### config.mk
export PLATFORM = ihp-sg13g2
export DESIGN_NAME = gsim_row_fetch
export DESIGN_NICKNAME = d
export VERILOG_FILES = /design/src/rtl/gsim_row_fetch.sv
export SDC_FILE = /design/constraint.sdc
export NUM_CORES = 1
export LEC_CHECK = 0
export ABC_AREA = 1
export BUFFER_PORTS_ARGS = -buffer_cell sg13g2_buf_2
export CORE_UTILIZATION = 47
export CTS_CLUSTER_DIAMETER = 50
export DETAILED_ROUTE_END_ITERATION = 7
export PLACE_DENSITY_LB_ADDON = 0.25
export SLEW_MARGIN = 20
export SYNTH_ARGS = -nofsm -noshare
export SYNTH_HDL_FRONTEND = slang
export SYNTH_SLANG_ARGS = --single-unit
### constraint.sdc
create_clock -name i_clk -period 3.2 [get_ports i_clk]
set_input_delay 0.16 -clock i_clk [delete_from_list [all_inputs] [get_ports i_clk]]
set_output_delay 0.16 -clock i_clk [all_outputs]
set_load 0.02 [all_outputs]
### src/rtl/gsim_row_fetch.sv
// gsim_row_fetch -- matrix-row prefetch stage feeding the Gauss-Seidel core.
//
// Issues a burst of row reads to the 256-bit matrix memory, limits reads in
// flight plus buffered rows to DEPTH (credit rule), buffers returned rows in
// a small FIFO tagged with their burst offset, and hands them to the solver
// over valid/ready.
//
// Ports:
//   i_clk, i_rst_n          clock, asynchronous active-low reset
//   i_start                 launch pulse (ignored while o_busy)
//   i_base_addr, i_len      burst base row and row count, sampled on i_start
//   o_busy, o_done          burst in progress / one-cycle completion pulse
//   o_mem_rreq, o_mem_addr  registered read request and address
//   i_mem_rrdy              memory accepts the request this cycle
//   i_mem_dout, _vld        returned row, in request order
//   o_row_vld/_data/_idx    row to solver with its offset in the burst
//   i_row_rdy               solver consumes the row
//   o_err                   sticky: row returned with no read outstanding
//
// Build option: define GSIM_FETCH_BYPASS_EN to present a returning row
// combinationally when the FIFO is empty (zero added latency).
module gsim_row_fetch #(
  parameter int unsigned DEPTH  = 4,
  parameter int unsigned ADDR_W = 10,
  parameter int unsigned DATA_W = 256
) (
  input  logic              i_clk,
  input  logic              i_rst_n,
  input  logic              i_start,
  input  logic [ADDR_W-1:0] i_base_addr,
  input  logic [ADDR_W-1:0] i_len,
  output logic              o_busy,
  output logic              o_done,
  output logic              o_mem_rreq,
  output logic [ADDR_W-1:0] o_mem_addr,
  input  logic              i_mem_rrdy,
  input  logic [DATA_W-1:0] i_mem_dout,
  input  logic              i_mem_dout_vld,
  output logic              o_row_vld,
  output logic [DATA_W-1:0] o_row_data,
  output logic [ADDR_W-1:0] o_row_idx,
  input  logic              i_row_rdy,
  output logic              o_err
);

  localparam int unsigned PW = $clog2(DEPTH);

  typedef enum logic [1:0] {IDLE, FETCH, DRAIN, DONE} state_t;

  state_t            state_q, state_d;
  logic [ADDR_W-1:0] addr_q, addr_d;
  logic [ADDR_W-1:0] len_q, len_d;
  logic [ADDR_W-1:0] req_cnt_q, req_cnt_d;
  logic [ADDR_W-1:0] cons_cnt_q, cons_cnt_d;
  logic [ADDR_W-1:0] ret_cnt_q, ret_cnt_d;
  logic [PW:0]       outst_q, outst_d;
  logic [PW:0]       wr_ptr_q, wr_ptr_d;
  logic [PW:0]       rd_ptr_q, rd_ptr_d;
  logic [PW:0]       occ_d;
  logic [PW+1:0]     credit_used;
  logic              rreq_q, rreq_d;
  logic              err_q, err_d;
  logic [DATA_W-1:0] fifo_data_q [DEPTH];
  logic [DATA_W-1:0] fifo_data_d [DEPTH];
  logic [ADDR_W-1:0] fifo_idx_q  [DEPTH];
  logic [ADDR_W-1:0] fifo_idx_d  [DEPTH];

  logic              accept, ret_ok, fifo_empty, byp_vld;
  logic              row_vld, pop_any, fifo_pop, fifo_push;
  logic [DATA_W-1:0] row_data;
  logic [ADDR_W-1:0] row_idx;
  logic [PW-1:0]     rd_idx, wr_idx;

  assign rd_idx = rd_ptr_q[PW-1:0];
  assign wr_idx = wr_ptr_q[PW-1:0];

  // Handshakes and the solver-side view of the FIFO head.
  always_comb begin
    accept     = rreq_q & i_mem_rrdy;
    ret_ok     = i_mem_dout_vld & (outst_q != '0);
    fifo_empty = (wr_ptr_q == rd_ptr_q);
`ifdef GSIM_FETCH_BYPASS_EN
    byp_vld    = fifo_empty & ret_ok;
`else
    byp_vld    = 1'b0;
`endif
    row_vld  = ~fifo_empty | byp_vld;
    row_data = '0;
    row_idx  = '0;
    if (!fifo_empty) begin
      row_data = fifo_data_q[rd_idx];
      row_idx  = fifo_idx_q[rd_idx];
    end else if (byp_vld) begin
      row_data = i_mem_dout;
      row_idx  = ret_cnt_q;
    end
    pop_any   = row_vld & i_row_rdy;
    fifo_pop  = pop_any & ~fifo_empty;
    // A bypassed row taken in the same cycle never enters the FIFO.
    fifo_push = ret_ok & ~(byp_vld & i_row_rdy);
  end

  // FIFO storage, pointers, outstanding-read counter, sticky error.
  always_comb begin
    fifo_data_d = fifo_data_q;
    fifo_idx_d  = fifo_idx_q;
    wr_ptr_d    = wr_ptr_q;
    rd_ptr_d    = rd_ptr_q;
    if (fifo_push) begin
      fifo_data_d[wr_idx] = i_mem_dout;
      fifo_idx_d[wr_idx]  = ret_cnt_q;
      wr_ptr_d            = wr_ptr_q + 1'b1;
    end
    if (fifo_pop) begin
      rd_ptr_d = rd_ptr_q + 1'b1;
    end
    occ_d = wr_ptr_d - rd_ptr_d;

    outst_d = outst_q;
    if (accept && !ret_ok) begin
      outst_d = outst_q + 1'b1;
    end else if (!accept && ret_ok) begin
      outst_d = outst_q - 1'b1;
    end

    err_d = err_q | (i_mem_dout_vld & ~ret_ok);
  end

  // Burst control: state, address, counters and the registered request.
  always_comb begin
    state_d    = state_q;
    addr_d     = addr_q;
    len_d      = len_q;
    req_cnt_d  = req_cnt_q;
    cons_cnt_d = cons_cnt_q;
    ret_cnt_d  = ret_cnt_q;

    if (accept) begin
      addr_d    = addr_q + 1'b1;
      req_cnt_d = req_cnt_q + 1'b1;
    end
    if (ret_ok) begin
      ret_cnt_d = ret_cnt_q + 1'b1;
    end
    if (pop_any) begin
      cons_cnt_d = cons_cnt_q + 1'b1;
    end

    unique case (state_q)
      IDLE: begin
        if (i_start) begin
          addr_d     = i_base_addr;
          len_d      = i_len;
          req_cnt_d  = '0;
          cons_cnt_d = '0;
          ret_cnt_d  = '0;
          state_d    = (i_len == '0) ? DONE : FETCH;
        end
      end
      FETCH: if (req_cnt_d == len_q) state_d = DRAIN;
      DRAIN: if (cons_cnt_d == len_q) state_d = DONE;
      DONE:  state_d = IDLE;
      default: state_d = IDLE;
    endcase

    // Request for next cycle is judged on post-update counts, so an
    // unaccepted request can never lose its credit and always holds.
    credit_used = {1'b0, outst_d} + {1'b0, occ_d};
    rreq_d      = (state_d == FETCH) && (credit_used < (PW+2)'(DEPTH));
  end

  always_ff @(posedge i_clk or negedge i_rst_n) begin
    if (!i_rst_n) begin
      state_q     <= IDLE;
      addr_q      <= '0;
      len_q       <= '0;
      req_cnt_q   <= '0;
      cons_cnt_q  <= '0;
      ret_cnt_q   <= '0;
      outst_q     <= '0;
      wr_ptr_q    <= '0;
      rd_ptr_q    <= '0;
      rreq_q      <= 1'b0;
      err_q       <= 1'b0;
      fifo_data_q <= '{default: '0};
      fifo_idx_q  <= '{default: '0};
    end else begin
      state_q     <= state_d;
      addr_q      <= addr_d;
      len_q       <= len_d;
      req_cnt_q   <= req_cnt_d;
      cons_cnt_q  <= cons_cnt_d;
      ret_cnt_q   <= ret_cnt_d;
      outst_q     <= outst_d;
      wr_ptr_q    <= wr_ptr_d;
      rd_ptr_q    <= rd_ptr_d;
      rreq_q      <= rreq_d;
      err_q       <= err_d;
      fifo_data_q <= fifo_data_d;
      fifo_idx_q  <= fifo_idx_d;
    end
  end

  assign o_busy     = (state_q != IDLE);
  assign o_done     = (state_q == DONE);
  assign o_mem_rreq = rreq_q;
  assign o_mem_addr = addr_q;
  assign o_row_vld  = row_vld;
  assign o_row_data = row_data;
  assign o_row_idx  = row_idx;
  assign o_err      = err_q;

endmodule

==> results of run 1 <==
-- cell usage in the layout, fill, tap and decap left out, types with 4 or more instances in the layout --
cell type and instances:
dfrbpq_1 1127, nor3_1 12, nand2b_1 8, nand3_1 35, nand2_2 18, inv_2 41, buf_4 6, buf_1 800
nor2_2 16, a21oi_1 540, inv_4 9, buf_8 20, mux2_1 267, nand4_1 7, xnor2_1 21, nor3_2 4
dlygate4sd3_1 281, o21ai_1 1349, xor2_1 4, buf_16 242, nand2_1 1151, inv_1 629, nor2_1 320, buf_2 586
-- synth_stat cells, types with 2 or more instances --
library cell / instances / area share [%]
buf_4: 5 / 0.076
buf_8: 3 / 0.074
nor2_1: 320 / 2.4
nand2b_2: 3 / 0.045
dfrbpq_1: 1127 / 57
mux2_1: 267 / 5.0
inv_2: 10 / 0.076
buf_1: 403 / 3.0
nand3_1: 35 / 0.33
buf_2: 43 / 0.41
a21oi_1: 540 / 5.1
nor2_2: 16 / 0.18
nor3_1: 12 / 0.11
xor2_1: 4 / 0.060
nand2b_1: 8 / 0.076
xnor2_1: 21 / 0.32
nand2_1: 1151 / 8.7
nand4_1: 7 / 0.079
nor3_2: 4 / 0.068
o21ai_1: 1349 / 13
nand2_2: 18 / 0.20
inv_1: 596 / 3.4
nor2b_1: 2 / 0.019
-- kinds of logic (layout without fill, tap and decap cells) --
| family | after synthesis | after routing | synth area share, % |
|---|---|---|---|
| buf+inv | 1060 | 2614 | 7.05 |
| xor+xnor | 25 | 25 | 0.378 |
| mux | 267 | 267 | 5.04 |
| compound gates | 1890 | 1890 | 17.8 |
| simple gates | 1579 | 1579 | 12.3 |
| flops | 1127 | 1127 | 57.4 |
-- per-stage QoR --
step | area, sq um | power (mW) | hold WS [ns] | instances
4_1_cts | 120000 | 66.5 | 0.00318 | 7501
5_1_grt | 120000 | 69.7 | 0.0114 | 7502
2_1_floorplan | 96100 | 42.0 | 0.257 | 5948
6_report | 120000 | 66.4 | 0.107 | 7502
3_3_place_gp | 104000 | 49.3 | 0.277 | 6890
3_5_place_dp | 104000 | 49.7 | 0.281 | 6890
-- registers in the layout, indices dropped and copies added (netlist names) --
signal,count
outst_q,3
o_mem_addr,10
fifo_idx_q,40
cons_cnt_q,10
rd_ptr_q,3
state_q,2
o_mem_rreq,1
ret_cnt_q,10
req_cnt_q,10
o_err,1
fifo_data_q,1024
wr_ptr_q,3
len_q,10
-- per-layer routing --
| metal | share of wire [%] | vias up | track usage, % |
|---|---|---|---|
| Metal1 | - | 23400 | - |
| Metal2 | 52 | 21500 | 26.3 |
| Metal3 | 46 | 662 | 19.0 |
| Metal4 | 1.9 | 0 | 0.0767 |
| Metal5 | 0 | - | 0 |
-- worst register-to-register path, stage by stage, from the launching register on --
cell and delay, ns:
dfrbpq_1 0.21, nor2_2 0.06, nand2_1 0.05, nand2_2 0.09, inv_2 0.08, nand3_1 0.37
buf_2 0.25, buf_1 0.20, buf_1 0.17, buf_1 0.16, buf_1 0.17, o21ai_1 0.12
-- layout make-up --
cell class              count  area, sq um
repair buffers           1677        15900
fillers                 10400        82800
flip-flops and latches   1127        55200
multi-input cells        3761        34100
clock inverters            73          503
inverters                 606         3320
clock buffers             258        11300
-- power by group through the flow --
stage	Sequential, mW	Combinational [mW]	Clock [mW]
after floorplan	29.2	12.9	0
after global placement	29.7	19.6	0
after global routing	30.1	22.5	17.0
after detailed placement	29.8	19.9	0
after CTS	29.7	20.3	16.5
final	29.7	20.2	16.4
-- final timing paths --
| check | cells after the start | start | end | slack, ns |
|---|---|---|---|---|
| min in group asynchronous | 2 | i_rst_n | o_mem_addr[6]$_DFF_PN0_ | 0.15 |
| max in group asynchronous | 6 | i_rst_n | fifo_data_q[566]$_DFFE_PN0P_ | 1.99 |
| setup / recovery | 11 | rd_ptr_q[0]$_DFF_PN0_ | o_row_data[227] | 0.55 |
| hold / removal | 5 | i_mem_rrdy | req_cnt_q[1]$_DFF_PN0_ | 0.11 |
| hold reg to reg | 2 | fifo_data_q[77]$_DFFE_PN0P_ | fifo_data_q[77]$_DFFE_PN0P_ | 0.28 |
| setup reg to reg | 11 | outst_q[0]$_DFF_PN0_ | fifo_data_q[728]$_DFFE_PN0P_ | 1.15 |
==> reports/qor.yml, run 1 <==
outcome:
  outcome: "complete, but fails checks"
  violations: "fanout limit"
power:
  p_leak_nw: 6100
  power_density_nw_per_um2: 551
  p_clk_share_pct: 24.7
  switching_power_mw: 19.6
  vdd.ir_drop.worst_v: 0.0172
  pwr-share-comb_pct: 30.5
  p_sw_share_pct: 29.5
  seqPwrFrac_pct: 44.8
  p_int_mw: 46.8
route:
  vias_per_cell: 6.07
  ant_nets: 0
  vias: 45500
  wl_per_cell_um: 28.1
  drt_pass1_iterations: 5
  drcViolationCount: 0
  wl_metal4_um: 4010
  wirelength_metal2_um: 109000
  drtIter0Drc: 2332
  wl_um: 211000
  wl_metal3_um: 97900
logic_synthesis:
  ys_seq_area_share_pct: 57.4
  netlist_area_sq_um: 96100
  yosysWarnings: 1
  synth_seq_cells: 1127
  synth_cell_types: 27
  avgSynthCellArea_sq_um: 16.2
  syn_inst: 5948
  synth_ff_type: "dfrbpq_1"
  syn_nets: 6230
critical_path:
  critPathLaunchType: "register"
  max_stage_delay_ns: 0.22
  cp_slowest_cell: "buf_1"
  end_kind: "primary output"
  crit_path_cell_trace: "buf_2 -> buf_1 -> buf_1 -> buf_1 -> buf_1 -> buf_1 -> buf_1 -> mux2_1 -> a21oi_1 -> nor2_1 -> buf_2"
  cp.arrival_ns: 2.49
  cp_max_fo: 8
  path_delay_family: "buffers and inverters"
  crit_type: "register to primary output"
  cp_num_buf_inv: 8
  crit_path_frequent_cell: "buf_1"
  critical_path_required_ns: 3.04
finish:
  n_antenna_cell: 0
  drive_above_1_share_pct: 12.6
  fin_nets: 7676
  areaGrowthSynthToFinish_pct: 25.3
  final_util_pct: 59.3
sta:
  grt_setup_unrepaired: "no"
  report.final.slew_viol_count: 0
  relSlewSlack_pct: 79.9
  setup_viol: 0
  fanout_violations: 1
  finalCriticalPeriod_ns: 2.65
  finalWorstSetupSlack_ns: 0.550
  worstMarginPinSlew_ns: 0.504
  skew_ns: 0.0172
  hold_viol: 0
  setup_tns_ns: 0
  final.period_utilization_pct: 82.8
  fmax_mhz: 377
clock_tree:
  cts.htree.levels: 5
  cts_resized: 0
  cts-root-buf: "buf_16"
  clock_tree.buffer_depth: 4
  cts_buffers: 221
  cts.sinks: 1127
  path_clk_slew_ns: 0.02
  clock_latency_ns: 0.42
  cts.hold.buffers_added: 280
  cts_tree: "done"
  postCtsSetupBuffers: 0
floorplan:
  core-area_sq_um: 203000
  num_tap_cells: 0
  rows: 119
  die_h_um: 487
  io_pins: 563
  dieArea_sq_um: 237000
  initial_core_util_pct: 47.3
  dieWidth_um: 487
job:
  maxCapViolations: 0
worst_hold_path:
  min_path_type: "input port to register"
grt:
  antenna_found_initial: 0
  grt.total_usage_pct: 11.2
  grt_max_degree: 17
  grt_pass1_wl_um: 325000
  grt_pass1_vias: 47100
  grt_overflow: 0
place:
  port-buffer-count: 562
  place.gp.congestion: 0.551
  dp_slack_ns: 1.00
  dp_hpwl_um: 158000
(Power assumes the default switching activity.)
==> run 2: changes to the inputs <==
Clock period 3.2 ns to 2.55 ns, I/O delays scaled along.
==> run 2 against run 1 <==
The run still ends with fanout limit unresolved; non-clock buffer count up 40; hold slack about the same; die area unchanged.
==> reports/qor.yml, run 2 (synthesized netlist as in run 1, its figures left out) <==
floorplan:
  io_pins: 563
  die_h_um: 487
  rows: 119
  core-area_sq_um: 203000
  dieArea_sq_um: 237000
  num_tap_cells: 0
  initial_core_util_pct: 47.3
  dieWidth_um: 487
power:
  vdd.ir_drop.worst_v: 0.0205
  power_density_nw_per_um2: 691
  p_leak_nw: 6100
finish:
  top_regs: "fifo_data_q x1024, fifo_idx_q x40"
  final_common_cell: "o21ai_1"
  multiInputGateArea_sq_um: 34100
  fillers: 10300
  drive_above_1_share_pct: 13.2
  fin_nets: 7715
  stdcell_area_sq_um: 121000
  final_cell_mix: "o21ai_1, nand2_1, dfrbpq_1"
  largest_reg_flops: 1024
  regMostFlops: "fifo_data_q"
  final_cells: 7540
  sequential_cell_area_sq_um: 55200
  areaGrowthSynthToFinish_pct: 25.8
place:
  port-buffer-count: 562
  dp_hpwl_um: 158000
  placed_area_sq_um: 104000
  placed_cells: 6929
  place.gp.congestion: 0.544
route:
  drtIter0Drc: 2173
  drcViolationCount: 0
  ant_nets: 0
  wl_per_cell_um: 28.0
  vias: 45300
  wl_um: 211000
  drt_pass1_iterations: 4
  vias_per_cell: 6.01
sta:
  fmax_mhz: 438
  finalCriticalPeriod_ns: 2.28
  grt_setup_unrepaired: "no"
  setup_tns_ns: 0
  worstMarginPinSlew_ns: 0.480
  fanout_violations: 1
  relSlewSlack_pct: 80.9
  report.final.slew_viol_count: 0
  setup_viol: 0
  final.period_utilization_pct: 89.6
  skew_ns: 0.0158
  hold_viol: 0
  whs_ns: 0.107
grt:
  grt_pass1_vias: 46800
  grt_max_degree: 17
  grt.total_usage_pct: 11.2
  antenna_found_initial: 0
  grt_overflow: 0
  grt_pass1_wl_um: 324000
job:
  maxCapViolations: 0
clock_tree:
  clock_tree.buffer_depth: 4
  cts-root-buf: "buf_16"
  cts_buffers: 220
  path_clk_slew_ns: 0.02
  cts.htree.levels: 5
  cts_tree: "done"
  clock_latency_ns: 0.43
  cts.sinks: 1127
outcome:
  outcome: "complete, but fails checks"
  violations: "fanout limit"
critical_path:
  critical_path_required_ns: 2.42
  crit_type: "register to primary output"
  cp.arrival_ns: 2.16
  critPathLaunchType: "register"
  cp_max_fo: 8
  end_kind: "primary output"
worst_hold_path:
  min_path_type: "input port to register"
[run 2: cell count changes in the layout (fill, tap and decap cells not counted), sizes merged]
cell         delta
antennanp       +1
buf            +39
dlygate4sd3     -1
inv             -1
[run 2: timing repair]
item,in CTS,in global routing
pin swaps,1,0
endpoints found under the hold margin,1053,0
setup buffers,2,0
hold buffers,280,0
gates resized for setup,1,23
setup endpoints to repair,182,42
[run 2: worst max-delay path, stage by stage (launching register included)]
cell	delay (ns)
dfrbpq_2	0.29
buf_1	0.21
buf_1	0.20
buf_1	0.17
buf_1	0.20
buf_1	0.20
o21ai_1	0.10
a21oi_1	0.11
a21oi_1	0.07
nor2_1	0.07
buf_2	0.12
[run 2: where the power goes]
group	switching [mW]	total [mW]	internal, mW
Sequential	2.60	37.3	34.7
Combinational	15.8	25.7	9.89
Clock	6.23	20.5	14.3
Total	24.7	83.6	58.9
[run 2: stage by stage]
step | power [mW] | worst slack, ns | utilization, %
after floorplan | 52.8 | 1.03 | -
after global placement | 62.0 | 0.315 | 51.4
after detailed placement | 62.6 | 0.289 | 51.4
after CTS | 83.6 | 0.0525 | 59.5
after global routing | 87.7 | 0.00353 | 59.5
final | 83.6 | 0.266 | 59.5
[run 2: area by class of cell]
class,instances,share of cell area [%]
clock inverters,72,0.420
clock buffers,256,9.35
diodes,1,0.00450
repair buffers,1717,13.6
multi-input cells,3761,28.2
inverters,606,2.74
flip-flops and latches,1127,45.7
[run 2: routing by layer]
layer | vias to the layer above | wire (um) | share of wire [%] | track usage [%]
Metal1 | 23500 | - | - | -
Metal2 | 21200 | 108000 | 51 | 26.2
Metal3 | 691 | 98600 | 47 | 19.1
Metal4 | 2 | 4860 | 2.3 | 0.166
Metal5 | - | 6 | 0.0028 | 0
[run 2: worst paths after layout]
| kind | startpoint | to | slack (ns) | cells after the start |
|---|---|---|---|---|
| max | rd_ptr_q[0]$_DFF_PN0_ | o_row_data[1] | 0.27 | 10 |
| min | i_start | len_q[3]$_DFFE_PN0P_ | 0.11 | 4 |
| max reg2reg | rd_ptr_q[1]$_DFF_PN0_ | o_mem_rreq$_DFF_PN0_ | 0.59 | 14 |
| min reg2reg | fifo_data_q[176]$_DFFE_PN0P_ | fifo_data_q[176]$_DFFE_PN0P_ | 0.29 | 2 |
| max in group asynchronous | i_rst_n | fifo_data_q[307]$_DFFE_PN0P_ | 1.56 | 5 |
| min in group asynchronous | i_rst_n | fifo_data_q[31]$_DFFE_PN0P_ | 0.24 | 2 |
==> run 3: changes to the inputs <==
Settings changed: CELL_PAD_IN_SITES_DETAIL_PLACEMENT set to 1, CELL_PAD_IN_SITES_GLOBAL_PLACEMENT set to 2, CORE_UTILIZATION 47 to 39.
==> run 3 against run 2 <==
Critical path type unchanged; sequential share of layout area decreased by 0.42 points; final cell count increased by 0.61%; clock skew decreased by 0.0043 ns; critical endpoint is now o_row_data[77]; register-to-register slack improved by 0.04 ns; hold slack improved by 0.031 ns; global-route usage decreased by 0.83 points; the run still ends with fanout limit unresolved; sequential cell count unchanged; wire length increased by 9.9%; largest power group unchanged; non-clock buffer count decreased by 8.
==> reports/qor.yml, run 3 (synthesized netlist as in run 1, its figures left out) <==
finish:
  final_cell_mix: "o21ai_1, nand2_1, dfrbpq_1"
  final_cells: 7586
  drive_above_1_share_pct: 14.2
  sequential_cell_area_sq_um: 55200
  fillers: 15900
  multiInputGateArea_sq_um: 34100
  top_regs: "fifo_data_q x1024, fifo_idx_q x40"
  regMostFlops: "fifo_data_q"
  final_common_cell: "o21ai_1"
  largest_reg_flops: 1024
  areaGrowthSynthToFinish_pct: 26.9
  fin_nets: 7727
power:
  vdd.ir_drop.worst_v: 0.0155
  p_total_mw: 85.5
  power_density_nw_per_um2: 701
  p_leak_nw: 7860
grt:
  grt.total_usage_pct: 10.4
  antenna_found_initial: 0
  grt_max_degree: 17
  grt_pass1_vias: 49300
  grt_pass1_wl_um: 352000
  grt_overflow: 0
clock_tree:
  cts.sinks: 1127
  cts_tree: "done"
  cts_buffers: 240
  clock_latency_ns: 0.44
  postCtsSetupBuffers: 0
  cts-root-buf: "buf_16"
  path_clk_slew_ns: 0.02
  clock_tree.buffer_depth: 4
  cts.htree.levels: 5
critical_path:
  crit_type: "register to primary output"
  critPathLaunchType: "register"
  end_kind: "primary output"
  cp.arrival_ns: 2.13
  critical_path_required_ns: 2.42
  cp_max_fo: 8
sta:
  fmax_mhz: 443
  setup_tns_ns: 0
  report.final.slew_viol_count: 0
  hold_viol: 0
  setup_viol: 0
  worstMarginPinSlew_ns: 0.390
  fanout_violations: 2
  finalCriticalPeriod_ns: 2.26
  whs_ns: 0.139
  final.period_utilization_pct: 88.5
  grt_setup_unrepaired: "no"
  skew_ns: 0.0116
  relSlewSlack_pct: 84.4
  finalWorstSetupSlack_ns: 0.294
route:
  drtIter0Drc: 1670
  wl_um: 232000
  wl_per_cell_um: 30.6
  ant_nets: 0
  drcViolationCount: 0
  vias: 45200
  vias_per_cell: 5.96
  drt_pass1_iterations: 5
floorplan:
  num_tap_cells: 0
  die_h_um: 531
  core-area_sq_um: 244000
  io_pins: 563
  initial_core_util_pct: 39.5
  dieWidth_um: 531
  dieArea_sq_um: 282000
  rows: 130
place:
  dp_hpwl_um: 178000
  dp_slack_ns: 0.473
  place.gp.congestion: 0.529
  port-buffer-count: 562
  placed_cells: 6921
worst_hold_path:
  min_path_type: "input port to register"
outcome:
  outcome: "complete, but fails checks"
  violations: "fanout limit"
job:
  maxCapViolations: 0
## run 3: changes by cell type in the layout (fill, tap and decap cells not counted)
cell / before / now
antennanp: 1 / 7
buf_4: 9 / 14
buf_2: 623 / 658
buf_8: 22 / 35
dfrbpq_1: 1126 / 1127
inv_2: 44 / 53
inv_4: 10 / 20
buf_1: 795 / 741
dlygate4sd3_1: 280 / 282
inv_1: 624 / 632
dfrbpq_2: 1 / 0
buf_16: 244 / 256
## run 3: path summary, 6_finish.rpt
check,start,end,slack [ns],cells after the start
worst min register to register,fifo_data_q[947]$_DFFE_PN0P_,fifo_data_q[947]$_DFFE_PN0P_,0.28,2
worst max register to register,outst_q[1]$_DFF_PN0_,fifo_data_q[640]$_DFFE_PN0P_,0.63,11
worst max-delay path,rd_ptr_q[0]$_DFF_PN0_,o_row_data[77],0.29,10
max in group asynchronous,i_rst_n,fifo_data_q[815]$_DFFE_PN0P_,1.22,7
worst min-delay path,i_start,req_cnt_q[9]$_DFF_PN0_,0.14,4
min in group asynchronous,i_rst_n,len_q[7]$_DFFE_PN0P_,0.36,2
## run 3: timing repair
item                                    in CTS  in global routing
gates resized for setup                     12                 46
hold buffers                               282                  0
endpoints found under the setup margin      46                105
hold endpoints to repair                  1059                  0
## run 3: power breakdown
part	total [mW]	internal, mW	switching [mW]
logic	26.2	9.97	16.2
clock network	22.0	15.3	6.67
registers	37.3	34.7	2.63
## run 3: layout make-up
type / instances / share of cell area, %
flip-flops and latches: 1127 / 45.2
multi-input cells: 3761 / 28.0
clock buffers: 277 / 9.89
diodes: 7 / 0.0312
clock inverters: 99 / 0.595
inverters: 606 / 2.72
repair buffers: 1709 / 13.5
## run 3: routing by layer
| metal | wire [um] | global-route usage (%) |
|---|---|---|
| Metal4 | 1450 | 0 |
| Metal3 | 111000 | 18.1 |
| Metal5 | 0 | 0 |
| Metal2 | 120000 | 23.8 |
## run 3: stage by stage
step                      utilization (%)  cell area, sq um
after floorplan                         -             96100
after global routing                 50.1            122000
final                                50.1            122000
after CTS                            50.0            122000
after global placement               42.9            104000
after detailed placement             42.9            104000
## run 3: worst max-delay path, cell delays in order (launching register included)
cell      delay [ns]
dfrbpq_1        0.25
buf_4           0.18
buf_2           0.13
buf_1           0.19
buf_2           0.19
buf_2           0.15
buf_2           0.15
mux2_1          0.18
a21oi_1         0.09
nor2_1          0.06
buf_2           0.11
